This run uses the ASAP7 PDK with modified .lib files. The gates' delay, capacitance and power values were changed, so the results differ from those of the original ASAP7. The other PDK files (.lef, .gds, wire RC) are unchanged.

## src/rtl/multicycle_control_fsm_pkg.sv

```systemverilog
// Shared encodings for the multicycle MIPS control unit.
// Holds opcodes, functs, state codes, datapath mux selects and trap causes.
package multicycle_control_fsm_pkg;

    typedef enum logic [2:0] {
        ST_IDLE   = 3'd0,
        ST_FETCH  = 3'd1,
        ST_DECODE = 3'd2,
        ST_EXEC   = 3'd3,
        ST_MEM    = 3'd4,
        ST_WB     = 3'd5,
        ST_TRAP   = 3'd6
    } state_e;

    typedef enum logic [3:0] {
        CL_ADD, CL_ADDU, CL_SLT, CL_JR, CL_ADDI, CL_ADDIU,
        CL_BEQ, CL_BNE, CL_LW, CL_SW, CL_J, CL_JAL
    } class_e;

    localparam logic [5:0] OP_RTYPE = 6'b000000;
    localparam logic [5:0] OP_ADDI  = 6'b001000;
    localparam logic [5:0] OP_ADDIU = 6'b001001;
    localparam logic [5:0] OP_BEQ   = 6'b000100;
    localparam logic [5:0] OP_BNE   = 6'b000101;
    localparam logic [5:0] OP_LW    = 6'b100011;
    localparam logic [5:0] OP_SW    = 6'b101011;
    localparam logic [5:0] OP_J     = 6'b000010;
    localparam logic [5:0] OP_JAL   = 6'b000011;

    localparam logic [5:0] FN_ADD  = 6'b100000;
    localparam logic [5:0] FN_ADDU = 6'b100001;
    localparam logic [5:0] FN_SLT  = 6'b101010;
    localparam logic [5:0] FN_JR   = 6'b001000;

    localparam logic [2:0] ALU_ADD  = 3'd0;
    localparam logic [2:0] ALU_ADDU = 3'd1;
    localparam logic [2:0] ALU_SUB  = 3'd2;
    localparam logic [2:0] ALU_SLT  = 3'd3;

    localparam logic [1:0] PC_SRC_PC4  = 2'd0;
    localparam logic [1:0] PC_SRC_BR   = 2'd1;
    localparam logic [1:0] PC_SRC_JUMP = 2'd2;
    localparam logic [1:0] PC_SRC_RS   = 2'd3;

    localparam logic [1:0] REG_DST_RT = 2'd0;
    localparam logic [1:0] REG_DST_RD = 2'd1;
    localparam logic [1:0] REG_DST_RA = 2'd2;

    localparam logic [1:0] M2R_ALU = 2'd0;
    localparam logic [1:0] M2R_MEM = 2'd1;
    localparam logic [1:0] M2R_PC  = 2'd2;

    localparam logic [1:0] ALUB_RT  = 2'd0;
    localparam logic [1:0] ALUB_4   = 2'd1;
    localparam logic [1:0] ALUB_IMM = 2'd2;
    localparam logic [1:0] ALUB_BR  = 2'd3;

    localparam logic [1:0] CAUSE_NONE    = 2'd0;
    localparam logic [1:0] CAUSE_ILLEGAL = 2'd1;
    localparam logic [1:0] CAUSE_BUS     = 2'd2;

endpackage

```

## src/rtl/multicycle_control_fsm_op_classify.sv

```systemverilog
// Combinational instruction classifier: opcode/funct -> class plus illegal flag.
// Zero latency; jal is rejected when SUPPORT_JAL is 0.
module mips_op_classify
    import multicycle_control_fsm_pkg::*;
#(
    parameter bit SUPPORT_JAL = 1'b1
) (
    input  logic [31:0] i_instr,
    output logic [3:0]  o_cls,
    output logic        o_illegal
);

    logic [5:0] w_op;
    logic [5:0] w_fn;
    class_e     w_cls;
    logic       w_illegal;

    assign w_op = i_instr[31:26];
    assign w_fn = i_instr[5:0];

    always_comb begin
        w_cls     = CL_ADD;
        w_illegal = 1'b1;
        case (w_op)
            OP_RTYPE: begin
                case (w_fn)
                    FN_ADD:  begin w_cls = CL_ADD;  w_illegal = 1'b0; end
                    FN_ADDU: begin w_cls = CL_ADDU; w_illegal = 1'b0; end
                    FN_SLT:  begin w_cls = CL_SLT;  w_illegal = 1'b0; end
                    FN_JR:   begin w_cls = CL_JR;   w_illegal = 1'b0; end
                    default: ;
                endcase
            end
            OP_ADDI:  begin w_cls = CL_ADDI;  w_illegal = 1'b0; end
            OP_ADDIU: begin w_cls = CL_ADDIU; w_illegal = 1'b0; end
            OP_BEQ:   begin w_cls = CL_BEQ;   w_illegal = 1'b0; end
            OP_BNE:   begin w_cls = CL_BNE;   w_illegal = 1'b0; end
            OP_LW:    begin w_cls = CL_LW;    w_illegal = 1'b0; end
            OP_SW:    begin w_cls = CL_SW;    w_illegal = 1'b0; end
            OP_J:     begin w_cls = CL_J;     w_illegal = 1'b0; end
            OP_JAL: begin
                w_cls     = CL_JAL;
                w_illegal = !SUPPORT_JAL;
            end
            default: ;
        endcase
    end

    assign o_cls     = w_cls;
    assign o_illegal = w_illegal;

endmodule

```

## src/rtl/multicycle_control_fsm.sv

```systemverilog
// Multicycle MIPS control: FETCH/DECODE/EXEC/MEM/WB sequencing, memory wait with timeout trap.
// Memory ops stall on mem_ready; a sticky trap holds all controls low until reset.
module multicycle_control_fsm
    import multicycle_control_fsm_pkg::*;
#(
    parameter int MEM_TIMEOUT = 15,
    parameter int CNT_W       = 32,
    parameter bit SUPPORT_JAL = 1'b1
) (
    input  logic             clk,
    input  logic             rst_n,
    input  logic [31:0]      instr,
    input  logic             mem_ready,
    output logic             ir_load,
    output logic             pc_write,
    output logic [1:0]       pc_src,
    output logic             mem_req,
    output logic             mem_we,
    output logic             iord,
    output logic             reg_we,
    output logic [1:0]       reg_dst,
    output logic [1:0]       mem_to_reg,
    output logic             alu_src_a,
    output logic [1:0]       alu_src_b,
    output logic             ext_signed,
    output logic [2:0]       alu_op,
    output logic             branch,
    output logic             inv_zero,
    output logic             trap,
    output logic [1:0]       trap_cause,
    output logic [CNT_W-1:0] retired,
    output logic [2:0]       state
);

    localparam int WAIT_W = (MEM_TIMEOUT < 2) ? 1 : $clog2(MEM_TIMEOUT + 1);
    localparam logic [WAIT_W-1:0] WAIT_LAST = WAIT_W'(MEM_TIMEOUT - 1);

    state_e            r_state;
    logic [WAIT_W-1:0] r_wait;
    logic [CNT_W-1:0]  r_retired;
    logic              r_trap;
    logic [1:0]        r_cause;

    state_e     w_next;
    logic [1:0] w_cause;
    logic       w_wait_inc;
    logic       w_retire;
    logic [3:0] w_cls_raw;
    class_e     w_cls;
    logic       w_illegal;
    logic       w_rtype;

    mips_op_classify #(.SUPPORT_JAL(SUPPORT_JAL)) u_classify (
        .i_instr   (instr),
        .o_cls     (w_cls_raw),
        .o_illegal (w_illegal)
    );

    assign w_cls   = class_e'(w_cls_raw);
    assign w_rtype = (w_cls == CL_ADD) || (w_cls == CL_ADDU) || (w_cls == CL_SLT);

    always_ff @(posedge clk) begin
        if (!rst_n) begin
            r_state   <= ST_IDLE;
            r_wait    <= '0;
            r_retired <= '0;
            r_trap    <= 1'b0;
            r_cause   <= CAUSE_NONE;
        end else begin
            r_state <= w_next;
            if (w_next != r_state) begin
                r_wait <= '0;
            end else if (w_wait_inc) begin
                r_wait <= r_wait + WAIT_W'(1);
            end
            if (w_retire) begin
                r_retired <= r_retired + CNT_W'(1);
            end
            if ((w_next == ST_TRAP) && (r_state != ST_TRAP)) begin
                r_trap  <= 1'b1;
                r_cause <= w_cause;
            end
        end
    end

    always_comb begin
        w_next     = r_state;
        w_cause    = CAUSE_NONE;
        w_wait_inc = 1'b0;
        ir_load    = 1'b0;
        pc_write   = 1'b0;
        pc_src     = PC_SRC_PC4;
        mem_req    = 1'b0;
        mem_we     = 1'b0;
        iord       = 1'b0;
        reg_we     = 1'b0;
        reg_dst    = REG_DST_RT;
        mem_to_reg = M2R_ALU;
        alu_src_a  = 1'b0;
        alu_src_b  = ALUB_RT;
        ext_signed = 1'b0;
        alu_op     = ALU_ADD;
        branch     = 1'b0;
        inv_zero   = 1'b0;
        case (r_state)
            ST_IDLE: w_next = ST_FETCH;
            ST_FETCH: begin
                mem_req = 1'b1;
                if (mem_ready) begin
                    ir_load   = 1'b1;
                    pc_write  = 1'b1;
                    alu_src_b = ALUB_4;
                    w_next    = ST_DECODE;
                end else if (r_wait == WAIT_LAST) begin
                    w_next  = ST_TRAP;
                    w_cause = CAUSE_BUS;
                end else begin
                    w_wait_inc = 1'b1;
                end
            end
            ST_DECODE: begin
                // Branch target is precomputed here while the opcode resolves.
                alu_src_b = ALUB_BR;
                if (w_illegal) begin
                    w_next  = ST_TRAP;
                    w_cause = CAUSE_ILLEGAL;
                end else begin
                    case (w_cls)
                        CL_J: begin
                            pc_write = 1'b1;
                            pc_src   = PC_SRC_JUMP;
                            w_next   = ST_FETCH;
                        end
                        CL_JAL: begin
                            pc_write   = 1'b1;
                            pc_src     = PC_SRC_JUMP;
                            reg_we     = 1'b1;
                            reg_dst    = REG_DST_RA;
                            mem_to_reg = M2R_PC;
                            w_next     = ST_FETCH;
                        end
                        CL_JR: begin
                            pc_write = 1'b1;
                            pc_src   = PC_SRC_RS;
                            w_next   = ST_FETCH;
                        end
                        default: w_next = ST_EXEC;
                    endcase
                end
            end
            ST_EXEC: begin
                alu_src_a = 1'b1;
                case (w_cls)
                    CL_ADD:   begin alu_op = ALU_ADD;  w_next = ST_WB; end
                    CL_ADDU:  begin alu_op = ALU_ADDU; w_next = ST_WB; end
                    CL_SLT:   begin alu_op = ALU_SLT;  w_next = ST_WB; end
                    CL_ADDI, CL_ADDIU: begin
                        alu_src_b  = ALUB_IMM;
                        ext_signed = 1'b1;
                        alu_op     = (w_cls == CL_ADDI) ? ALU_ADD : ALU_ADDU;
                        w_next     = ST_WB;
                    end
                    CL_LW, CL_SW: begin
                        alu_src_b  = ALUB_IMM;
                        ext_signed = 1'b1;
                        alu_op     = ALU_ADDU;
                        w_next     = ST_MEM;
                    end
                    CL_BEQ, CL_BNE: begin
                        alu_op   = ALU_SUB;
                        branch   = 1'b1;
                        pc_src   = PC_SRC_BR;
                        inv_zero = (w_cls == CL_BNE);
                        w_next   = ST_FETCH;
                    end
                    default: begin
                        // Only reachable if the IR changed after DECODE.
                        w_next  = ST_TRAP;
                        w_cause = CAUSE_ILLEGAL;
                    end
                endcase
            end
            ST_MEM: begin
                mem_req = 1'b1;
                iord    = 1'b1;
                mem_we  = (w_cls == CL_SW);
                if (mem_ready) begin
                    w_next = (w_cls == CL_SW) ? ST_FETCH : ST_WB;
                end else if (r_wait == WAIT_LAST) begin
                    w_next  = ST_TRAP;
                    w_cause = CAUSE_BUS;
                end else begin
                    w_wait_inc = 1'b1;
                end
            end
            ST_WB: begin
                reg_we     = 1'b1;
                reg_dst    = w_rtype ? REG_DST_RD : REG_DST_RT;
                mem_to_reg = (w_cls == CL_LW) ? M2R_MEM : M2R_ALU;
                w_next     = ST_FETCH;
            end
            ST_TRAP: w_next = ST_TRAP;
            default: w_next = ST_IDLE;
        endcase
    end

    assign w_retire = (w_next == ST_FETCH) &&
                      ((r_state == ST_DECODE) || (r_state == ST_EXEC) ||
                       (r_state == ST_MEM) || (r_state == ST_WB));

    assign trap       = r_trap;
    assign trap_cause = r_cause;
    assign retired    = r_retired;
    assign state      = r_state;

endmodule

```

## config.mk

```make
export PLATFORM = asap7
export DESIGN_NAME = multicycle_control_fsm
export DESIGN_NICKNAME = d
export VERILOG_FILES = /design/src/rtl/multicycle_control_fsm_pkg.sv /design/src/rtl/multicycle_control_fsm_op_classify.sv /design/src/rtl/multicycle_control_fsm.sv
export SDC_FILE = /design/constraint.sdc
export NUM_CORES = 1
export LEC_CHECK = 0
export ABC_CLOCK_PERIOD_IN_PS = 280
export BC_NLDM_LIB_FILES = /design/modified/asap7sc7p5t_AO_RVT_FF_nldm_211120.lib /design/modified/asap7sc7p5t_INVBUF_RVT_FF_nldm_220122.lib /design/modified/asap7sc7p5t_OA_RVT_FF_nldm_211120.lib /design/modified/asap7sc7p5t_SIMPLE_RVT_FF_nldm_211120.lib /design/modified/asap7sc7p5t_SEQ_RVT_FF_nldm_220123.lib
export BUFFER_PORTS_ARGS = -buffer_cell BUFx2_ASAP7_75t_R
export CORE_MARGIN = 1.2
export CORE_UTILIZATION = 54
export CORNER = BC
export CTS_CLUSTER_SIZE = 28
export DETAILED_ROUTE_END_ITERATION = 10
export MAX_ROUTING_LAYER = M5
export PLACE_DENSITY = 0.87
export SYNTH_ARGS = -nofsm -noshare
export SYNTH_HDL_FRONTEND = slang
export SYNTH_HIERARCHICAL = 1
export SYNTH_MINIMUM_KEEP_SIZE = 0
export SYNTH_SLANG_ARGS = --single-unit
```

## constraint.sdc

```tcl
# times in ps, capacitances in fF
create_clock -name clk -period 280 [get_ports clk]
set_input_delay 14 -clock clk [delete_from_list [all_inputs] [get_ports clk]]
set_output_delay 14 -clock clk [all_outputs]
set_load 1 [all_outputs]
```

## asap7_excerpts/config.mk

```make
# From asap7/config.mk (excerpt)
# The design's config.mk overrides what is set with ?=.
export DONT_USE_CELLS          = *x1p*_ASAP7* *xp*_ASAP7*
export DONT_USE_CELLS          += SDF* ICG*
export PLACE_DENSITY ?= 0.60
export MIN_ROUTING_LAYER       ?= M2
export MIN_CLK_ROUTING_LAYER   ?= M4
export MAX_ROUTING_LAYER       ?= M7
```

## asap7_excerpts/tech.lef

```lef
# From asap7/lef/asap7_tech_1x_201209.lef (excerpt)
LAYER M2
  TYPE ROUTING ;
  DIRECTION HORIZONTAL ;
  WIDTH 0.018 ;
  PITCH 0.045 0.036 ;
END M2
LAYER M3
  TYPE ROUTING ;
  DIRECTION VERTICAL ;
  PITCH 0.036 ;
  WIDTH 0.018 ;
END M3
LAYER M4
  TYPE ROUTING ;
  DIRECTION HORIZONTAL ;
  PITCH 0.048 ;
  WIDTH 0.024 ;
END M4
LAYER M5
  TYPE ROUTING ;
  DIRECTION VERTICAL ;
  PITCH 0.048 ;
  WIDTH 0.024 ;
END M5
LAYER M6
  TYPE ROUTING ;
  DIRECTION HORIZONTAL ;
  PITCH 0.064 ;
  WIDTH 0.032 ;
END M6
LAYER M7
  TYPE ROUTING ;
  DIRECTION VERTICAL ;
  PITCH 0.064 ;
  WIDTH 0.032 ;
  TYPE ROUTING ;
  DIRECTION VERTICAL ;
END M7
# From asap7/lef/asap7sc7p5t_28_R_1x_220121a.lef (excerpt)
SITE asap7sc7p5t
  CLASS CORE ;
  SIZE 0.054 BY 0.270 ;
END asap7sc7p5t
```

## asap7_excerpts/setRC.tcl

```tcl
# From asap7/setRC.tcl (excerpt)
# kohm/um and fF/um, for estimates until the routed wires are extracted.
set_layer_rc -layer M2 -resistance 4.62311E-02 -capacitance 1.84542E-01
set_layer_rc -layer M3 -resistance 3.63251E-02 -capacitance 1.53955E-01
set_layer_rc -layer M4 -resistance 2.03083E-02 -capacitance 1.89434E-01
set_layer_rc -layer M5 -resistance 1.93005E-02 -capacitance 1.71593E-01
set_layer_rc -layer M6 -resistance 1.18619E-02 -capacitance 1.76146E-01
set_layer_rc -layer M7 -resistance 1.25311E-02 -capacitance 1.47030E-01
set_wire_rc -signal -resistance 3.23151E-02 -capacitance 1.73323E-01
set_wire_rc -clock -resistance 5.13971E-02 -capacitance 1.44549E-01
```

## asap7_excerpts/modified/cells.lib

```liberty
/* modified .lib (not the original values) */
/* Excerpt of the modified library that the flow read. It holds, for a selection of cell families,
   the type with the most instances after synthesis (run 1). Some cells of the worst setup path
   after layout (run 1) are included. Some of that path's arcs have their delay table, with only the
   index points near the path's slews and loads. Further tables are examples, with their first few
   index points only. All files have the units and conditions of the first. Everything else is left
   out. */
/* /design/modified/asap7sc7p5t_AO_RVT_FF_nldm_211120.lib (modified) */
library (asap7sc7p5t_AO_RVT_FF_nldm_211120) {
  delay_model : table_lookup;
  capacitive_load_unit (1,ff);
  leakage_power_unit : "1pW";
  time_unit : "1ps";
  voltage_unit : "1V";
  nom_voltage : 0.77;
  lu_table_template (delay_template_7x7_x1) {
    variable_1 : input_net_transition;
    variable_2 : total_output_net_capacitance;
  }
  cell (AO21x1_ASAP7_75t_R) {
    area : 0.08748;
    leakage_power () {
      value : 104.159;
    }
    pin (Y) {
      direction : output;
      function : "(A1 * A2) + (B)";
      max_capacitance : 46.08;
    }
    pin (A1) {
      direction : input;
      capacitance : 0.601408;
      rise_capacitance : 0.601408;
      fall_capacitance : 0.593249;
    }
    pin (A2) {
      direction : input;
      capacitance : 0.615148;
      rise_capacitance : 0.615148;
      fall_capacitance : 0.614981;
    }
    pin (B) {
      direction : input;
      capacitance : 0.615429;
      rise_capacitance : 0.608013;
      fall_capacitance : 0.615429;
    }
  }
  cell (AOI21x1_ASAP7_75t_R) {
    area : 0.11664;
    pin (Y) {
      direction : output;
      function : "(!A1 * !B) + (!A2 * !B)";
      max_capacitance : 23.04;
      timing () {
        related_pin : "A2";
        timing_sense : negative_unate;
        timing_type : combinational;
        cell_fall (delay_template_7x7_x1) {
          index_1 ("5, 10");
          index_2 ("0.72, 1.44, 2.88");
          values ( \
            "4.41157, 5.50261, 7.63084", \
            "5.05826, 6.21416, 8.36054" \
          );
        }
      }
    }
    pin (A1) {
      direction : input;
      capacitance : 1.2026;
      rise_capacitance : 1.18658;
      fall_capacitance : 1.2026;
    }
    pin (A2) {
      direction : input;
      capacitance : 1.05708;
      rise_capacitance : 1.05617;
      fall_capacitance : 1.05708;
    }
    pin (B) {
      direction : input;
      capacitance : 1.20437;
      rise_capacitance : 1.20437;
      fall_capacitance : 1.20196;
    }
  }
}
/* /design/modified/asap7sc7p5t_INVBUF_RVT_FF_nldm_220122.lib (modified) */
library (asap7sc7p5t_INVBUF_RVT_FF_nldm_211120) {
  lu_table_template (delay_template_7x7_x1) {
    variable_1 : input_net_transition;
    variable_2 : total_output_net_capacitance;
  }
  power_lut_template (power_template_7x7_x1) {
    variable_1 : input_transition_time;
    variable_2 : total_output_net_capacitance;
  }
  cell (BUFx2_ASAP7_75t_R) {
    area : 0.0729;
    leakage_power () {
      value : 113.072;
    }
    pin (Y) {
      direction : output;
      function : "A";
      max_capacitance : 92.16;
      timing () {
        related_pin : "A";
        timing_sense : positive_unate;
        timing_type : combinational;
        cell_fall (delay_template_7x7_x1) {
          index_1 ("5, 10");
          index_2 ("2.88, 5.76, 11.52");
          values ( \
            "16.2297, 20.1978, 27.4175", \
            "17.9349, 21.8726, 29.09" \
          );
        }
      }
    }
    pin (A) {
      direction : input;
      capacitance : 0.432782;
      rise_capacitance : 0.432782;
      fall_capacitance : 0.43253;
    }
  }
  cell (INVx1_ASAP7_75t_R) {
    area : 0.04374;
    leakage_power () {
      value : 26.4191;
    }
    pin (Y) {
      direction : output;
      function : "!A";
      max_capacitance : 46.08;
      timing () {
        related_pin : "A";
        timing_sense : negative_unate;
        timing_type : combinational;
        cell_rise (delay_template_7x7_x1) {
          index_1 ("5, 10");
          index_2 ("0.72, 1.44, 2.88");
          values ( \
            "3.55216, 4.90282, 7.54763", \
            "4.56302, 6.05296, 8.68586" \
          );
        }
      }
      internal_power () {
        related_pin : "A";
        rise_power (power_template_7x7_x1) {
          index_1 ("5, 10");
          index_2 ("0.72, 1.44, 2.88");
          values ( \
            "0.226365, 0.233135, 0.23869", \
            "0.217951, 0.222025, 0.226149" \
          );
        }
      }
    }
    pin (A) {
      direction : input;
      capacitance : 0.608507;
      rise_capacitance : 0.608473;
      fall_capacitance : 0.608507;
    }
  }
}
/* /design/modified/asap7sc7p5t_OA_RVT_FF_nldm_211120.lib (modified) */
library (asap7sc7p5t_OA_RVT_FF_nldm_211120) {
  lu_table_template (delay_template_7x7_x1) {
    variable_1 : input_net_transition;
    variable_2 : total_output_net_capacitance;
  }
  cell (OA211x2_ASAP7_75t_R) {
    area : 0.11664;
    leakage_power () {
      value : 151.621;
    }
    pin (Y) {
      direction : output;
      function : "(A1 * B * C) + (A2 * B * C)";
      max_capacitance : 92.16;
    }
    pin (A1) {
      direction : input;
      capacitance : 0.384228;
      rise_capacitance : 0.381014;
      fall_capacitance : 0.384228;
    }
    pin (A2) {
      direction : input;
      capacitance : 0.404997;
      rise_capacitance : 0.404748;
      fall_capacitance : 0.404997;
    }
    pin (B) {
      direction : input;
      capacitance : 0.310282;
      rise_capacitance : 0.310282;
      fall_capacitance : 0.305507;
    }
    pin (C) {
      direction : input;
      capacitance : 0.317555;
      rise_capacitance : 0.317555;
      fall_capacitance : 0.311791;
    }
  }
  cell (OAI21x1_ASAP7_75t_R) {
    area : 0.11664;
    pin (Y) {
      direction : output;
      function : "(!A1 * !A2) + (!B)";
      max_capacitance : 46.08;
      timing () {
        related_pin : "A1";
        timing_sense : negative_unate;
        timing_type : combinational;
        cell_rise (delay_template_7x7_x1) {
          index_1 ("5, 10");
          index_2 ("1.44, 2.88, 5.76");
          values ( \
            "11.6388, 16.1613, 25.1242", \
            "13.4388, 17.9751, 26.9015" \
          );
        }
      }
    }
    pin (A1) {
      direction : input;
      capacitance : 0.879839;
      rise_capacitance : 0.879839;
      fall_capacitance : 0.869693;
    }
    pin (A2) {
      direction : input;
      capacitance : 0.766033;
      rise_capacitance : 0.765103;
      fall_capacitance : 0.766033;
    }
    pin (B) {
      direction : input;
      capacitance : 0.979012;
      rise_capacitance : 0.978572;
      fall_capacitance : 0.979012;
    }
  }
}
/* /design/modified/asap7sc7p5t_SIMPLE_RVT_FF_nldm_211120.lib (modified) */
library (asap7sc7p5t_SIMPLE_RVT_FF_nldm_250407) {
  lu_table_template (delay_template_7x7) {
    variable_1 : input_net_transition;
    variable_2 : total_output_net_capacitance;
  }
  power_lut_template (power_template_7x7) {
    variable_1 : input_transition_time;
    variable_2 : total_output_net_capacitance;
  }
  cell (AND2x2_ASAP7_75t_R) {
    area : 0.08748;
    cell_leakage_power : 115.151;
    leakage_power () {
      value : 115.151;
    }
    pin (Y) {
      direction : output;
      function : "(A * B)";
      max_capacitance : 92.16;
    }
    pin (A) {
      direction : input;
      capacitance : 0.401524;
      rise_capacitance : 0.401524;
      fall_capacitance : 0.393508;
    }
    pin (B) {
      direction : input;
      capacitance : 0.409678;
      rise_capacitance : 0.409059;
      fall_capacitance : 0.409678;
    }
  }
  cell (AND3x1_ASAP7_75t_R) {
    area : 0.08748;
    pin (Y) {
      direction : output;
      function : "(A * B * C)";
      max_capacitance : 46.08;
      timing () {
        related_pin : "B";
        timing_sense : positive_unate;
        timing_type : combinational;
        cell_rise (delay_template_7x7) {
          index_1 ("40, 80");
          index_2 ("2.88, 5.76, 11.52");
          values ( \
            "22.1443, 28.2731, 39.7673", \
            "25.1797, 31.3174, 42.9049" \
          );
        }
      }
    }
    pin (A) {
      direction : input;
      capacitance : 0.463859;
      rise_capacitance : 0.46322;
      fall_capacitance : 0.463859;
    }
    pin (B) {
      direction : input;
      capacitance : 0.434837;
      rise_capacitance : 0.434837;
      fall_capacitance : 0.426906;
    }
    pin (C) {
      direction : input;
      capacitance : 0.458246;
      rise_capacitance : 0.458246;
      fall_capacitance : 0.449769;
    }
  }
  cell (NAND2x1_ASAP7_75t_R) {
    area : 0.08748;
    cell_leakage_power : 78.1344;
    leakage_power () {
      value : 78.1344;
    }
    pin (Y) {
      direction : output;
      function : "(!A) + (!B)";
      max_capacitance : 46.08;
      timing () {
        related_pin : "A";
        timing_sense : negative_unate;
        timing_type : combinational;
        cell_rise (delay_template_7x7) {
          index_1 ("5, 10");
          index_2 ("0.72, 1.44");
          values ( \
            "6.2815, 7.90333", \
            "7.60912, 9.24064" \
          );
        }
      }
    }
    pin (A) {
      direction : input;
      capacitance : 1.02503;
      rise_capacitance : 1.02503;
      fall_capacitance : 0.993044;
    }
    pin (B) {
      direction : input;
      capacitance : 1.02652;
      rise_capacitance : 1.02499;
      fall_capacitance : 1.02652;
    }
  }
  cell (NOR2x1_ASAP7_75t_R) {
    area : 0.08748;
    cell_leakage_power : 65.5982;
    leakage_power () {
      value : 65.5982;
    }
    pin (Y) {
      direction : output;
      function : "(!A * !B)";
      max_capacitance : 46.08;
    }
    pin (A) {
      direction : input;
      capacitance : 0.838869;
      rise_capacitance : 0.810618;
      fall_capacitance : 0.838869;
    }
    pin (B) {
      direction : input;
      capacitance : 0.850226;
      rise_capacitance : 0.850226;
      fall_capacitance : 0.848717;
    }
  }
  cell (NOR3x1_ASAP7_75t_R) {
    area : 0.16038;
    pin (Y) {
      direction : output;
      function : "(!A * !B * !C)";
      max_capacitance : 46.08;
      timing () {
        related_pin : "B";
        timing_sense : negative_unate;
        timing_type : combinational;
        cell_rise (delay_template_7x7) {
          index_1 ("10, 20, 40");
          index_2 ("11.52, 23.04");
          values ( \
            "25.6355, 45.9347", \
            "27.2972, 47.6103", \
            "30.5478, 50.9055" \
          );
        }
      }
    }
    pin (A) {
      direction : input;
      capacitance : 1.10513;
      rise_capacitance : 1.10513;
      fall_capacitance : 1.1015;
    }
    pin (B) {
      direction : input;
      capacitance : 1.0753;
      rise_capacitance : 1.03736;
      fall_capacitance : 1.0753;
    }
    pin (C) {
      direction : input;
      capacitance : 1.04504;
      rise_capacitance : 1.00298;
      fall_capacitance : 1.04504;
    }
  }
  cell (OR3x1_ASAP7_75t_R) {
    area : 0.08748;
    cell_leakage_power : 73.5348;
    leakage_power () {
      value : 73.5348;
    }
    pin (Y) {
      direction : output;
      function : "(A) + (B) + (C)";
      max_capacitance : 46.08;
      timing () {
        related_pin : "C";
        timing_sense : positive_unate;
        timing_type : combinational;
        cell_fall (delay_template_7x7) {
          index_1 ("10, 20");
          index_2 ("0.72, 1.44");
          values ( \
            "15.4744, 17.3989", \
            "16.7514, 18.6671" \
          );
        }
      }
    }
    pin (A) {
      direction : input;
      capacitance : 0.47066;
      rise_capacitance : 0.47066;
      fall_capacitance : 0.469776;
    }
    pin (B) {
      direction : input;
      capacitance : 0.441495;
      rise_capacitance : 0.433051;
      fall_capacitance : 0.441495;
    }
    pin (C) {
      direction : input;
      capacitance : 0.465313;
      rise_capacitance : 0.455877;
      fall_capacitance : 0.465313;
    }
  }
  cell (TIELOx1_ASAP7_75t_R) {
    area : 0.04374;
    cell_leakage_power : 1.279;
    leakage_power () {
      value : 1.279;
    }
    pin (L) {
      direction : output;
      function : "0";
    }
  }
  cell (XNOR2x2_ASAP7_75t_R) {
    area : 0.16038;
    cell_leakage_power : 137.385;
    leakage_power () {
      value : 137.385;
    }
    pin (Y) {
      direction : output;
      function : "(A * B) + (!A * !B)";
      max_capacitance : 92.16;
      timing () {
        related_pin : "A";
        timing_sense : non_unate;
        timing_type : combinational;
        cell_rise (delay_template_7x7) {
          index_1 ("5, 10");
          index_2 ("1.44, 2.88");
          values ( \
            "23.6382, 26.2231", \
            "24.9554, 27.5464" \
          );
        }
      }
      internal_power () {
        related_pin : "B";
        rise_power (power_template_7x7) {
          index_1 ("5, 10");
          index_2 ("1.44, 2.88, 5.76");
          values ( \
            "1.58876, 1.61384, 1.63511", \
            "1.57358, 1.59716, 1.61974" \
          );
        }
      }
    }
    pin (A) {
      direction : input;
      capacitance : 0.746746;
      rise_capacitance : 0.742323;
      fall_capacitance : 0.746746;
    }
    pin (B) {
      direction : input;
      capacitance : 0.699895;
      rise_capacitance : 0.699895;
      fall_capacitance : 0.63357;
    }
  }
}
/* /design/modified/asap7sc7p5t_SEQ_RVT_FF_nldm_220123.lib (modified) */
library (asap7sc7p5t_SEQ_RVT_FF_nldm_220123) {
  lu_table_template (delay_template_7x7) {
    variable_1 : input_net_transition;
    variable_2 : total_output_net_capacitance;
  }
  power_lut_template (passive_power_template_7x1) {
    variable_1 : input_transition_time;
  }
  cell (DFFHQNx1_ASAP7_75t_R) {
    area : 0.2916;
    leakage_power () {
      value : 138.642;
    }
    pin (QN) {
      direction : output;
      function : "IQN";
      max_capacitance : 46.08;
      timing () {
        related_pin : "CLK";
        timing_sense : non_unate;
        timing_type : rising_edge;
        cell_rise (delay_template_7x7) {
          index_1 ("5, 10, 20");
          index_2 ("0.72, 1.44");
          values ( \
            "32.4047, 35.6028", \
            "33.9147, 37.0745", \
            "36.376, 39.576" \
          );
        }
      }
    }
    pin (CLK) {
      direction : input;
      capacitance : 0.381067;
      rise_capacitance : 0.377738;
      fall_capacitance : 0.381067;
      internal_power () {
        when : "(!D * !QN)";
        fall_power (passive_power_template_7x1) {
          index_1 ("5, 10");
          values ( \
            "1.08761, 1.07883" \
          );
        }
      }
    }
    pin (D) {
      direction : input;
      capacitance : 0.453585;
      rise_capacitance : 0.453585;
      fall_capacitance : 0.452057;
    }
    ff (IQN,IQNN) {
      clocked_on : "CLK";
      next_state : "!D";
    }
  }
}
```

(results with the modified .lib)
; ---- After elaboration in Yosys (flattened, before gate mapping)
; Index checks and enable logic that the tools add are counted.
[totals]
register_bits = 42
input_bits = 35
output_inout_bits = 59
elab_cells = 120
[op_classes]
add_sub_neg = 2
eq_ne = 34
n_mux = 54
n_bitwise = 1
reduce_logical = 24
[ops]
columns = op, count
row1 = $pmux W4 S9, 1
row2 = $add A32 B1 Y32 const B, 1
row3 = $eq A6 B6 Y1 const B, 5
row4 = $mux W1, 27
row5 = $eq A4 B4 Y1 const B, 5
row6 = $eq A6 B4 Y1 const B, 3
row7 = $pmux W2 S3, 3
row8 = $pmux W3 S6, 1
row9 = $eq A4 B3 Y1 const B, 4
row10 = $mux W2, 8
row11 = $pmux W2 S2, 4
row12 = $mux W3, 5
row13 = $reduce_or A2 Y1, 7
row14 = $eq A3 B3 Y1 const B, 4
row15 = $eq A6 B2 Y1 const B, 2
row16 = $eq A6 B3 Y1 const B, 2
row17 = $pmux W3 S3, 1
row18 = $reduce_or A9 Y1, 1
row19 = $eq A4 B2 Y1 const B, 2
row20 = $pmux W2 S4, 1
row21 = $reduce_or A4 Y1, 2
row22 = $reduce_or A8 Y1, 1
row23 = $eq A3 B1 Y1 const B, 2
row24 = $eq A3 B2 Y1 const B, 2
row25 = other kinds (13), 21

; ---- Depth between registers and ports, before layout
; Gate-level depths: netlist (run 1).
[logic_depth]
depth_word = 10
ltp_mapped = 14
depth_no_buf = 11

; ---- By module
; The synthesis (run 1) kept the hierarchy.
[modules_own_cells]
columns = module, n_inst, cells_per_inst, area_per_inst_um2
row1 = multicycle_control_fsm, 1, 330, 39.745
row2 = mips_op_classify, 1, 34, 3.674

; ---- Worst setup path before layout (run 1)
; OpenSTA, ideal clock, no wires.
[synth_timing]
kind = input to register
start = input instr[30]
end = register r_retired[24], in the netlist retired[24]
setup_time_ps = 14.2
arrival_time_ps = 245.7
required_time_ps = 265.8
slack_ps = 20.1
path_stages = 13
path_buffers = 4
cell_sequence = INVx3 > OA211x2 > OA211x2 > BUFx6f > BUFx3 > INVx1 > OA31x2 > AO211x2 > BUFx3 > AND4x1 > BUFx3 > XNOR2x2 > AND2x2
[synth_via]
elab_chain_len = 9
word_cells_on_any_way = 36
classes_between = eq/ne: 20 / mux: 8 / reduce/logical: 8
[synth_lines]
columns = item, line
row1 = from (decl), multicycle_control_fsm.sv:12  ; input logic [31:0] instr,
row2 = $eq A6 B2 Y1 (tied with other cells), multicycle_control_fsm_op_classify.sv:24  ; case (w_op)
row3 = $pmux W4 S9 *, multicycle_control_fsm_op_classify.sv:24
row4 = named net w_cls[3], multicycle_control_fsm.sv:49  ; class_e w_cls;
row5 = $eq A4 B2 Y1 / $eq A4 B4 Y1 (equally long branches), multicycle_control_fsm.sv:128  ; case (w_cls)
row6 = $reduce_or A3 Y1 (no line), -
row7 = $mux W2, multicycle_control_fsm.sv:128
row8 = $mux W3, multicycle_control_fsm.sv:124  ; if (w_illegal) begin
row9 = $pmux W3 S6 *, multicycle_control_fsm.sv:105  ; case (r_state)
row10 = $eq A3 B1 Y1 *, multicycle_control_fsm.sv:207  ; assign w_retire = (w_next == ST_FETCH) &&
row11 = $logic_and A1 B1 Y1 *, multicycle_control_fsm.sv:207
row12 = to (signal assigned), multicycle_control_fsm.sv:77  ; r_retired <= r_retired + CNT_W'(1);
row13 = to (decl), multicycle_control_fsm.sv:40  ; logic [CNT_W-1:0] r_retired;
; The timed path passes the listed nets; every way through them passes the cells marked *.
; A chain may end at the register's enable or synchronous reset.

; ---- Final worst setup path (run 1)
[layout_timing]
start = input instr[31]
end = register r_retired[8], in the netlist retired[8]
; The elaborated chain is that of the path after synthesis.

; ---- Cells and area after synthesis (run 1), for the excerpt's cell types
[synth_cells_by_type]
columns = cell_type, count, total_area_um2
row1 = INVx1, 62, 2.712
row2 = DFFHQNx1, 42, 12.247
row3 = AND2x2, 29, 2.537
row4 = AND3x1, 24, 2.100
row5 = BUFx2, 21, 1.531
row6 = XNOR2x2, 19, 3.047
row7 = NOR2x1, 17, 1.487
row8 = OR3x1, 17, 1.487
row9 = AO21x1, 9, 0.787
row10 = OA211x2, 8, 0.933
row11 = AOI21x1, 7, 0.816
row12 = NAND2x1, 6, 0.525
row13 = NOR3x1, 5, 0.802
row14 = OAI21x1, 5, 0.583
row15 = TIELOx1, 1, 0.044
row16 = types not in the excerpt (27), 92, 11.781
row17 = all cells, 364, 43.419

; ---- Worst setup path after layout (run 1), arc by arc
; Extracted parasitics: loads include the wires, and delays are computed at the effective capacitance, not at the whole load.
[layout_path_start]
kind = input to register
input_arrival_ps = 14.0
[layout_path_arcs]
columns = cell_type, arc, edges, wire_delay_in_ps, input_slew_ps, load_fF, cell_delay_ps, t_out_ps
row1 = BUFx2, A->Y, fall->fall, 0.0, 0.1, 4.18, 16.1, 30.2
row2 = OR3x1, B->Y, fall->fall, 0.2, 14.9, 1.70, 18.4, 48.9
row3 = OR4x2, D->Y, fall->fall, 0.1, 10.3, 2.91, 26.7, 75.7
row4 = OR3x1, C->Y, fall->fall, 0.3, 12.1, 0.99, 16.4, 92.4
row5 = OAI21x1, A1->Y, fall->rise, 0.1, 7.4, 4.99, 23.4, 115.8
row6 = NOR2x1, B->Y, rise->fall, 0.4, 42.4, 0.73, 7.7, 123.9
row7 = OR4x1, D->Y, fall->fall, 0.1, 8.8, 0.68, 19.4, 143.4
row8 = AO33x2, A3->Y, fall->fall, 0.1, 7.1, 3.04, 24.9, 168.4
row9 = NOR3x1, B->Y, fall->rise, 0.4, 11.4, 13.46, 27.3, 196.1
row10 = AND3x1, B->Y, rise->rise, 3.8, 61.8, 6.47, 31.1, 231.0
row11 = BUFx3, A->Y, rise->rise, 0.5, 33.2, 2.24, 19.8, 251.3
row12 = AOI21x1, A2->Y, rise->fall, 0.2, 9.0, 1.11, 5.5, 257.0
row13 = NOR3x1, C->Y, fall->rise, 0.1, 8.1, 0.63, 6.2, 263.4
[layout_capture]
arrival_time_ps = 263.4
required_time_ps = 310.7
slack_ps = 47.3

(results with the modified .lib)
==> qor.yml, run 1 <==
status: "finished clean"
holdBufCountCts: 0
core_region_area_um2: 77.0
top_level_ports: 94
areaGrowthSynthToFinish_pct: 13.2
ys_top_cells_by_count: "INVx1_ASAP7_75t_R (62), DFFHQNx1_ASAP7_75t_R (42), AND2x2_ASAP7_75t_R (29)"
critical_path.top_delay_family: "simple AND/OR/NAND/NOR gates"
detail_route.wirelength_um: 848
floorplan.die.height_um: 11.4
synth_area_leaders: "DFFHQNx1_ASAP7_75t_R (28%), XNOR2x2_ASAP7_75t_R (7.0%), INVx1_ASAP7_75t_R (6.2%)"
slew_headroom_pct: 77.7
pre_antenna_drt_iters: 4
grt_first_pass_wirelength_mm: 1.40
final_cell_area_um2: 49.2
min_path_type: "in -> reg"
p_sw_share_pct: 25.8
simple_logic_cell_fraction_of_the_synthesized_area_pct: 34.4
worst_margin_slew_ps: 71.4
grt_max_degree: 32
port_buffers: 72
sequentialPowerShare_pct: 56.9
synthAdderAreaFrac_pct: 0
cp_max_stage_cell: "AND3x1_ASAP7_75t_R"
synth_top_area_share_pct: 28.2
synthMostInstantiatedCell: "INVx1_ASAP7_75t_R"
post-route-period-util_pct: 83.1
cp_data_required_time_ps: 311
share_comb_of_total_power_pct: 27.5
antennaDiodeCount: 0
rrSetupSlack_ps: 53
setup_viol: 0
post_cts.repair.setup_buffers: 0
design_internal_power_uw: 477
syn_inst: 364
synth.ff_latch_count: 42
regToRegStartpoint: "state[0]"
drive_above_1_share_pct: 41.3
reg2regPathDepth: 8
crit_path_end_kind: "register"
synth_compound_area_share_pct: 12.8
post_synth_instance_area_um2: 43.4
detail_route.drc_violations: 0
wl_m4_um: 71
cp-startpoint: "instr[31]"
max_clk_rate_mhz: 4300
antenna_left: 0
critPathArrivalTime_ps: 263
design.die.area_um2: 129
async_flop_share_pct: 0
detail_route.wirelength.m2_um: 314
die-width_um: 11.4
vdd.ir_drop.worst_v: 0.00445
critical-path-max-stage-delay_ps: 31
cts.htree.levels: 2
root_buffer: "BUFx2_ASAP7_75t_R"
power_per_cell_area_mw_per_mm2: 13100
synthDistinctLibCells: 42
grt_use_total_pct: 10.5
rows: 32
cts_tree: "done"
yosys.area_share.xor_xnor_pct: 11.3
viasPerCell: 6.63
net-switching-power_uw: 166
gp_routability_congestion: 0.601
netlist.top_cell.by_area: "DFFHQNx1_ASAP7_75t_R"
period_needed_ps: 233
placedInstanceArea_um2: 48.6
worstSkewPairLatency_ps: 40
final-hold-violation-count: 0
p_clk_share_pct: 15.5
path_cells: "BUFx2 > OR3x1 > OR4x2 > OR3x1 > OAI21x1 > NOR2x1 > OR4x1 > AO33x2 > NOR3x1 > AND3x1 > BUFx3 > AOI21x1 > NOR3x1"
timing_max_transition_violations_final: 0
cts_num_sinks: 42
critical_path_depth: 13
ys_dominant_reg_cell: "DFFHQNx1_ASAP7_75t_R"
critPathBufInv: 2
timing.critical_path.to: "retired[8]"
dr_total_vias: 3214
maxcap_violations: 0
worst-path-max-fanout: 23
maximum_count_of_clock_buffers_along_a_single_path: 2
filler_cell_count: 434
critPathKind: "in -> reg"
start_util_pct: 56.4
m3_wirelength_um: 433
worst_setup_path_start_kind: "input pin"
count_of_instances_resized_after_the_clock_tree_is_built: 0
timing.rr.end: "retired[8]"
grt_remaining_overflow: 0
clkSlewWorstSetupHoldPaths_ps: 28
post_synth.cell_area_avg_um2: 0.119
num-nets-final: 455
tns_ps: 0
combinational_family_with_the_most_area_after_synthesis: "simple AND/OR/NAND/NOR gates"
unrepaired_setup_endpoints_after_global_routing: "no"
dpl.hpwl_um: 655
route.detailed.wl_per_inst_um: 1.75
cts_bufs_inserted: 5
first_global_vias: 3157
fin_worst_skew_ps: 4.54
first_iter_violations: 128
mappedNetlistNets: 399
synth_sequential_area_ratio_pct: 28.2
leakage_nw: 35.8
synth_warnings: 33
## cells in the final DEF (no fill, tap or decap), drive strengths merged, types with 4 or more instances in the layout
master	count
BUF	85
AO21	9
OA21	5
AOI21	7
DFFHQN	42
AND5	15
AND3	24
OR3	18
NAND2	6
OR4	13
NOR3	6
INV	69
NOR2	17
XOR2	4
OA211	8
OAI21	5
XNOR2	26
AND4	11
AND2	32
## per-layer routing
layer	part of all wire, %	global-route usage (%)	up-vias
M2	37	17.6	1684
M1	-	-	1310
M7	0	-	-
M6	0	-	0
M3	51	17.0	177
M4	8.4	2.54	43
M5	3.3	1.87	0
## flip-flops by register name (all words and copies together) (netlist names)
register	flops
trap	1
retired	32
r_wait	4
state	3
trap_cause	2
## worst min-delay path by stage
stage / startpoint / to / slack, ps / depth (start not counted)
2_1_floorplan: rst_n / retired[7] / 22 / 2
5_1_grt: mem_ready / r_wait[0] / 4 / 3
3_5_place_dp: retired[7] / retired[7] / 38 / 3
3_3_place_gp: retired[7] / retired[7] / 39 / 3
6_report: rst_n / retired[1] / 2 / 2
4_1_cts: mem_ready / r_wait[0] / 4 / 3
## cells by family after synthesis
kind of cell,count (synthesis)
xor gates and xnor gates,30
other,1
buffers and inverters,97
DFF,42
and+or+nand+nor,150
AOI/OAI and AO/OA,44
## power by group through the flow
| stage | Sequential, mW | Combinational [mW] | Clock [mW] |
|---|---|---|---|
| after floorplan | 0.371 | 0.158 | 0 |
| after global placement | 0.380 | 0.174 | 0 |
| after detailed placement | 0.380 | 0.176 | 0 |
| after CTS | 0.366 | 0.177 | 0.0999 |
| after global routing | 0.367 | 0.186 | 0.106 |
| final | 0.366 | 0.177 | 0.0999 |
## area by class of cell
type                       instances  area, um2  area share (%)
clock inverter                     3      0.233           0.474
tap                               64       1.87            3.80
timing repair buffer              80       6.01            12.2
inverter                          66       3.00            6.11
sequential                        42       12.2            24.9
tie                                1     0.0437          0.0890
clock buffer                       5      0.365           0.741
multi-input combinational        224       25.4            51.7
## through the flow
| step | setup WS (ps) | instances | total power [mW] | util, % | hold WS (ps) |
|---|---|---|---|---|---|
| floorplan | 20.1 | 364 | 0.530 | - | 22.5 |
| global placement | 6.60 | 477 | 0.554 | 63.1 | 38.8 |
| detailed placement | 3.64 | 477 | 0.556 | 63.1 | 38.2 |
| CTS | 49.2 | 485 | 0.642 | 63.9 | 4.31 |
| global route | 39.2 | 485 | 0.658 | 63.9 | 3.68 |
| finish | 47.3 | 485 | 0.643 | 63.9 | 2.08 |
## worst register-to-register path, stage delays in order, from the launching register on
cell                  delay [ps]
DFFHQNx1_ASAP7_75t_R          59
INVx1_ASAP7_75t_R             15
AND3x1_ASAP7_75t_R            22
AO33x2_ASAP7_75t_R            30
NOR3x1_ASAP7_75t_R            28
AND3x1_ASAP7_75t_R            35
BUFx3_ASAP7_75t_R             20
AOI21x1_ASAP7_75t_R            6
NOR3x1_ASAP7_75t_R             6
(Power assumes the default switching activity.)
==> run 2: changes to the inputs <==
--- a/config.mk
+++ b/config.mk
@@ -5,16 +5,16 @@
 export SDC_FILE = /design/constraint.sdc
 export NUM_CORES = 1
 export LEC_CHECK = 0
-export ABC_CLOCK_PERIOD_IN_PS = 280
+export ABC_CLOCK_PERIOD_IN_PS = 210
 export BC_NLDM_LIB_FILES = /design/modified/asap7sc7p5t_AO_RVT_FF_nldm_211120.lib /design/modified/asap7sc7p5t_INVBUF_RVT_FF_nldm_220122.lib /design/modified/asap7sc7p5t_OA_RVT_FF_nldm_211120.lib /design/modified/asap7sc7p5t_SIMPLE_RVT_FF_nldm_211120.lib /design/modified/asap7sc7p5t_SEQ_RVT_FF_nldm_220123.lib
 export BUFFER_PORTS_ARGS = -buffer_cell BUFx2_ASAP7_75t_R
 export CORE_MARGIN = 1.2
-export CORE_UTILIZATION = 54
+export CORE_UTILIZATION = 49
 export CORNER = BC
 export CTS_CLUSTER_SIZE = 28
 export DETAILED_ROUTE_END_ITERATION = 10
 export MAX_ROUTING_LAYER = M5
-export PLACE_DENSITY = 0.87
+export PLACE_DENSITY = 0.84
 export SYNTH_ARGS = -nofsm -noshare
 export SYNTH_HDL_FRONTEND = slang
 export SYNTH_HIERARCHICAL = 1
==> constraint.sdc (replaced) <==
# times in ps, capacitances in fF
create_clock -name clk -period 210 [get_ports clk]
set_input_delay 10.5 -clock clk [delete_from_list [all_inputs] [get_ports clk]]
set_output_delay 10.5 -clock clk [all_outputs]
set_load 1 [all_outputs]
(results with the modified .lib)
==> run 2 against run 1 <==
Count of clock-buffer cells in the layout rose by 2. Die area rose by 8.0%. Worst hold slack got worse by 0.46 ps. Sequential share of layout area fell by 1.8 points. Worst setup slack got worse by 46 ps. Critical path type unchanged. Wire length rose by 3.2%. Largest power group unchanged. Via count rose by 5.1%. Critical endpoint is now retired[23]. Clock skew fell by 0.43 ps. Register-to-register slack got worse by 47 ps. Sequential power rose by 32%. Highest routed layer unchanged.
==> qor.yml, run 2 (synthesis results as in run 1) <==
worst_setup_path_start_kind: "input pin"
grt_first_pass_wirelength_mm: 1.43
net-switching-power_uw: 219
drive_above_1_share_pct: 47.0
cts_tree: "done"
worstSkewPairLatency_ps: 39
start_util_pct: 50.6
status: "finished clean"
sequentialPowerShare_pct: 54.1
dr_total_vias: 3378
leakage_nw: 41.4
number_of_flip_flops_in_the_largest_register: 32
floorplan.die.height_um: 11.8
antennaDiodeCount: 0
final_cell_mix: "BUFx2_ASAP7_75t_R (77), INVx1_ASAP7_75t_R (60), DFFHQNx1_ASAP7_75t_R (41)"
critPathArrivalTime_ps: 240
placedInstanceArea_um2: 52.0
slew_headroom_pct: 78.9
cts.htree.levels: 2
vdd.ir_drop.worst_v: 0.00424
cts_bufs_inserted: 5
critPathKind: "in -> reg"
die-width_um: 11.8
share_comb_of_total_power_pct: 31.3
dpl.hpwl_um: 701
core_region_area_um2: 85.8
crit_path_end_kind: "register"
detail_route.wirelength_um: 875
worst_margin_slew_ps: 67.5
gp_routability_congestion: 0.577
timing_max_transition_violations_final: 0
final_common_cell: "BUFx2_ASAP7_75t_R"
worst-path-max-fanout: 22
holdBufCountCts: 0
cts_num_sinks: 42
finalCoreUtilization_pct: 61.8
critical-path-max-stage-delay_ps: 41
first_global_vias: 3301
rows: 34
final.hold.worst_slack_ps: 1.62
m3_wirelength_um: 420
antenna_left: 0
cp_data_required_time_ps: 240
sum_of_internal_switching_and_leakage_power_uw: 894
period_needed_ps: 209
fin_worst_skew_ps: 4.11
design.die.area_um2: 140
detail_route.drc_violations: 0
final_cell_area_um2: 53.0
filler_cell_count: 452
post-route-period-util_pct: 99.6
num-nets-final: 489
detail_route.wirelength.m2_um: 329
grt_remaining_overflow: 0
min_path_type: "in -> reg"
cp_max_stage_cell: "OA211x2_ASAP7_75t_R"
max_clk_rate_mhz: 4780
grt_use_total_pct: 10.0
pre_antenna_drt_iters: 4
power_per_cell_area_mw_per_mm2: 16900
port_buffers: 72
maximum_count_of_clock_buffers_along_a_single_path: 2
most_used_cell_along_the_critical_path: "OA211x2_ASAP7_75t_R"
p_clk_share_pct: 14.7
first_iter_violations: 105
wl_m4_um: 96
tns_ps: 0
areaGrowthSynthToFinish_pct: 22.0
unrepaired_setup_endpoints_after_global_routing: "yes"
route.detailed.wl_per_inst_um: 1.67
maxcap_violations: 0
setup_viol: 0
final-hold-violation-count: 0
design_internal_power_uw: 675
p_sw_share_pct: 24.5
grt_max_degree: 32
root_buffer: "BUFx2_ASAP7_75t_R"
top_level_ports: 94
clkSlewWorstSetupHoldPaths_ps: 26
viasPerCell: 6.46
path_cells: "BUFx3 > INVx4 > OA211x2 > OA211x2 > BUFx6f > INVx3 > OA31x2 > AO211x2 > AND4x1 > AND3x1 > XNOR2x2 > AND2x2"
==> run 2: cell types whose count changed in the layout (fill, tap and decap cells not counted), sizes merged <==
cell  change
INV       -2
BUF      +36
==> run 2: per-layer routing <==
layer	share of wire [%]	GRT usage (%)
M3	48	15.6
M4	11	3.10
M2	38	16.7
M7	0	-
M6	0	-
M5	3.2	2.00
==> run 2: repair_timing <==
item	CTS	global route
endpoints found under the setup margin	2	13
resized for setup	1	3
pin swaps	1	2
hold endpoints to repair	0	0
setup buffers	1	0
==> run 2: area by class of cell <==
type / count / area, um2 / share of cell area (%)
repair buffers: 114 / 9.29 / 17.5
multi-input cells: 224 / 25.7 / 48.5
well taps: 68 / 1.98 / 3.74
flip-flops and latches: 42 / 12.3 / 23.1
inverters: 66 / 3.08 / 5.81
clock buffers: 7 / 0.554 / 1.05
tie cells: 1 / 0.0437 / 0.0826
clock inverters: 1 / 0.0583 / 0.110
==> run 2: critical path: cells and delay by family <==
kind | cells | cell delay [ps]
AO/OA/AOI/OAI | 4 | 124
AND/OR/NAND/NOR | 3 | 42
XOR/XNOR | 1 | 22
buffers and inverters | 4 | 38
==> run 2: power by group through the flow <==
stage | Clock, mW | Sequential, mW | Combinational, mW
floorplan | 0 | 0.495 | 0.223
finish | 0.131 | 0.483 | 0.280
global placement | 0 | 0.501 | 0.272
detailed placement | 0 | 0.501 | 0.275
global route | 0.142 | 0.484 | 0.294
CTS | 0.132 | 0.482 | 0.276
==> run 2: per-stage QoR <==
step	instances	setup WS (ps)
after detailed placement	514	-42.7
after CTS	523	1.43
final	523	0.826
after global routing	523	-1.51
after global placement	514	-39.1
after floorplan	364	-34.2
==> run 2: path summary, 6_finish.rpt <==
kind | startpoint | end | slack [ps] | cells past startpoint
setup / recovery | instr[28] | retired[23] | 0.8 | 12
setup reg to reg | state[0] | retired[28] | 6 | 8
hold / removal | rst_n | retired[1] | 2 | 2
hold reg to reg | retired[7] | retired[7] | 39 | 3
==> run 3: changes to the inputs <==
--- a/config.mk
+++ b/config.mk
@@ -8,9 +8,11 @@
 export ABC_CLOCK_PERIOD_IN_PS = 210
 export BC_NLDM_LIB_FILES = /design/modified/asap7sc7p5t_AO_RVT_FF_nldm_211120.lib /design/modified/asap7sc7p5t_INVBUF_RVT_FF_nldm_220122.lib /design/modified/asap7sc7p5t_OA_RVT_FF_nldm_211120.lib /design/modified/asap7sc7p5t_SIMPLE_RVT_FF_nldm_211120.lib /design/modified/asap7sc7p5t_SEQ_RVT_FF_nldm_220123.lib
 export BUFFER_PORTS_ARGS = -buffer_cell BUFx2_ASAP7_75t_R
-export CORE_MARGIN = 1.2
+export CORE_MARGIN = 1
 export CORE_UTILIZATION = 49
 export CORNER = BC
+export CTS_BUF_LIST = BUFx4_ASAP7_75t_R BUFx8_ASAP7_75t_R BUFx16f_ASAP7_75t_R
+export CTS_CLUSTER_DIAMETER = 30
 export CTS_CLUSTER_SIZE = 28
 export DETAILED_ROUTE_END_ITERATION = 10
 export MAX_ROUTING_LAYER = M5
(results with the modified .lib)
==> run 3 against run 2 <==
Worst hold slack worse by 1.1 ps. Cell count up 0.38%. Non-clock buffer count up 2. Design area up 0.63%. Worst setup slack better by 3.2 ps. Combinational power about the same. Sequential share of layout area down 0.17 points. First-iteration DRC count down 4.8%. Fmax up 1.5%. Clock skew down 1.1 ps. Critical path depth up 1. Utilization up 0.39 points. Largest cell class unchanged.
==> qor.yml, run 3 (synthesis results as in run 1) <==
status: "finished clean"
crit_path_end_kind: "register"
finalCoreUtilization_pct: 62.2
cts.htree.levels: 2
m3_wirelength_um: 399
critPathArrivalTime_ps: 239
critPathKind: "in -> reg"
antennaDiodeCount: 0
place.detailed.instances: 516
worst_setup_path_start_kind: "input pin"
max_clk_rate_mhz: 4850
grt_use_total_pct: 10.1
worst_margin_slew_ps: 67.0
final_cell_mix: "BUFx2_ASAP7_75t_R (73), INVx1_ASAP7_75t_R (61), DFFHQNx1_ASAP7_75t_R (42)"
gp_routability_congestion: 0.604
post-route-period-util_pct: 98.1
detail_route.drc_violations: 0
detail_route.wirelength_um: 838
period_needed_ps: 206
grt_remaining_overflow: 0
power_per_cell_area_mw_per_mm2: 18200
port_buffers: 72
path_cells: "BUFx2 > INVx4 > OA211x2 > OA211x2 > BUFx3 > NOR2x1 > OR4x1 > AO33x2 > NOR3x2 > AND3x1 > BUFx3 > AOI21x1 > NOR3x1"
areaGrowthSynthToFinish_pct: 22.8
sum_of_internal_switching_and_leakage_power_uw: 968
final_common_cell: "BUFx2_ASAP7_75t_R"
setup_viol: 0
detail_route.wirelength.m2_um: 343
vdd.ir_drop.worst_v: 0.00533
pre_antenna_drt_iters: 3
dpl.hpwl_um: 688
start_util_pct: 50.6
first_iter_violations: 100
viasPerCell: 6.37
cp_max_stage_cell: "OA211x2_ASAP7_75t_R"
critical-path-max-stage-delay_ps: 38
root_buffer: "BUFx4_ASAP7_75t_R"
critPathBufInv: 4
cts_num_sinks: 42
critical_path.top_delay_family: "compound AO/OA/AOI/OAI gates"
rows: 34
filler_cell_count: 471
number_of_flip_flops_in_the_largest_register: 32
fin_worst_skew_ps: 3.02
maximum_count_of_clock_buffers_along_a_single_path: 2
grt_max_degree: 32
top_level_ports: 94
layoutNonFillerInstCount: 525
min_path_type: "in -> reg"
drive_above_1_share_pct: 46.6
grt_first_pass_wirelength_mm: 1.40
design.die.area_um2: 130
route.detailed.wl_per_inst_um: 1.60
final-hold-violation-count: 0
antenna_left: 0
wl_m4_um: 75
floorplan.die.height_um: 11.4
core_region_area_um2: 85.8
unrepaired_setup_endpoints_after_global_routing: "yes"
slew_headroom_pct: 79.1
die-width_um: 11.4
clkSlewWorstSetupHoldPaths_ps: 16
timing_max_transition_violations_final: 0
dr_total_vias: 3343
first_global_vias: 3212
cp_data_required_time_ps: 243
cts_tree: "done"
num-nets-final: 491
leakage_nw: 42.1
maxcap_violations: 0
worstSkewPairLatency_ps: 42
cts_bufs_inserted: 5
worst-path-max-fanout: 23
tns_ps: 0
run 3: through the flow:
step                      area (um2)  hold WS, ps  worst slack [ps]
final                           53.3        0.560              3.99
after floorplan                 44.0         19.0             -34.2
after CTS                       53.3        0.313              4.93
after global placement          52.2         38.5             -40.5
after global routing            53.3        0.426          -0.00683
after detailed placement        52.2         37.7             -45.4
run 3: cell type report:
class / instances / area [um2] / area share, %
Multi-Input combinational cell: 224 / 25.5 / 47.9
Tie cell: 1 / 0.0437 / 0.0820
Inverter: 66 / 3.06 / 5.74
Sequential cell: 42 / 12.2 / 23.0
Timing Repair Buffer: 116 / 9.37 / 17.6
Clock buffer: 7 / 1.01 / 1.89
Tap cell: 68 / 1.98 / 3.72
Clock inverter: 1 / 0.0583 / 0.109
run 3: path summary, 6_finish.rpt:
| check | slack (ps) | from | to | cells after the start |
|---|---|---|---|---|
| setup / recovery | 4 | instr[28] | retired[8] | 13 |
| hold reg to reg | 39 | retired[7] | retired[7] | 3 |
| hold / removal | 0.6 | rst_n | retired[1] | 2 |
| setup reg to reg | 9 | state[0] | retired[1] | 8 |
run 3: repair_timing:
item | 4_1_cts | 5_1_grt
hold endpoints to repair | 2 | 0
hold buffers | 1 | 0
resized for setup | 0 | 0
setup buffers | 0 | 0
endpoints found under the setup margin | 0 | 1
run 3: per-layer routing:
metal	track usage, %	up-vias	part of all wire [%]
M1	-	1382	-
M2	18.2	1742	41
M3	15.6	194	48
M4	2.37	25	8.9
M5	1.52	0	2.4
M6	-	0	0
M7	-	-	0
run 3: report_power, final:
part	switching [mW]	leakage [nW]	internal, mW
combinational	0.128	34.6	0.153
clock	0.0813	1.14	0.123
sequential	0.00880	6.36	0.474
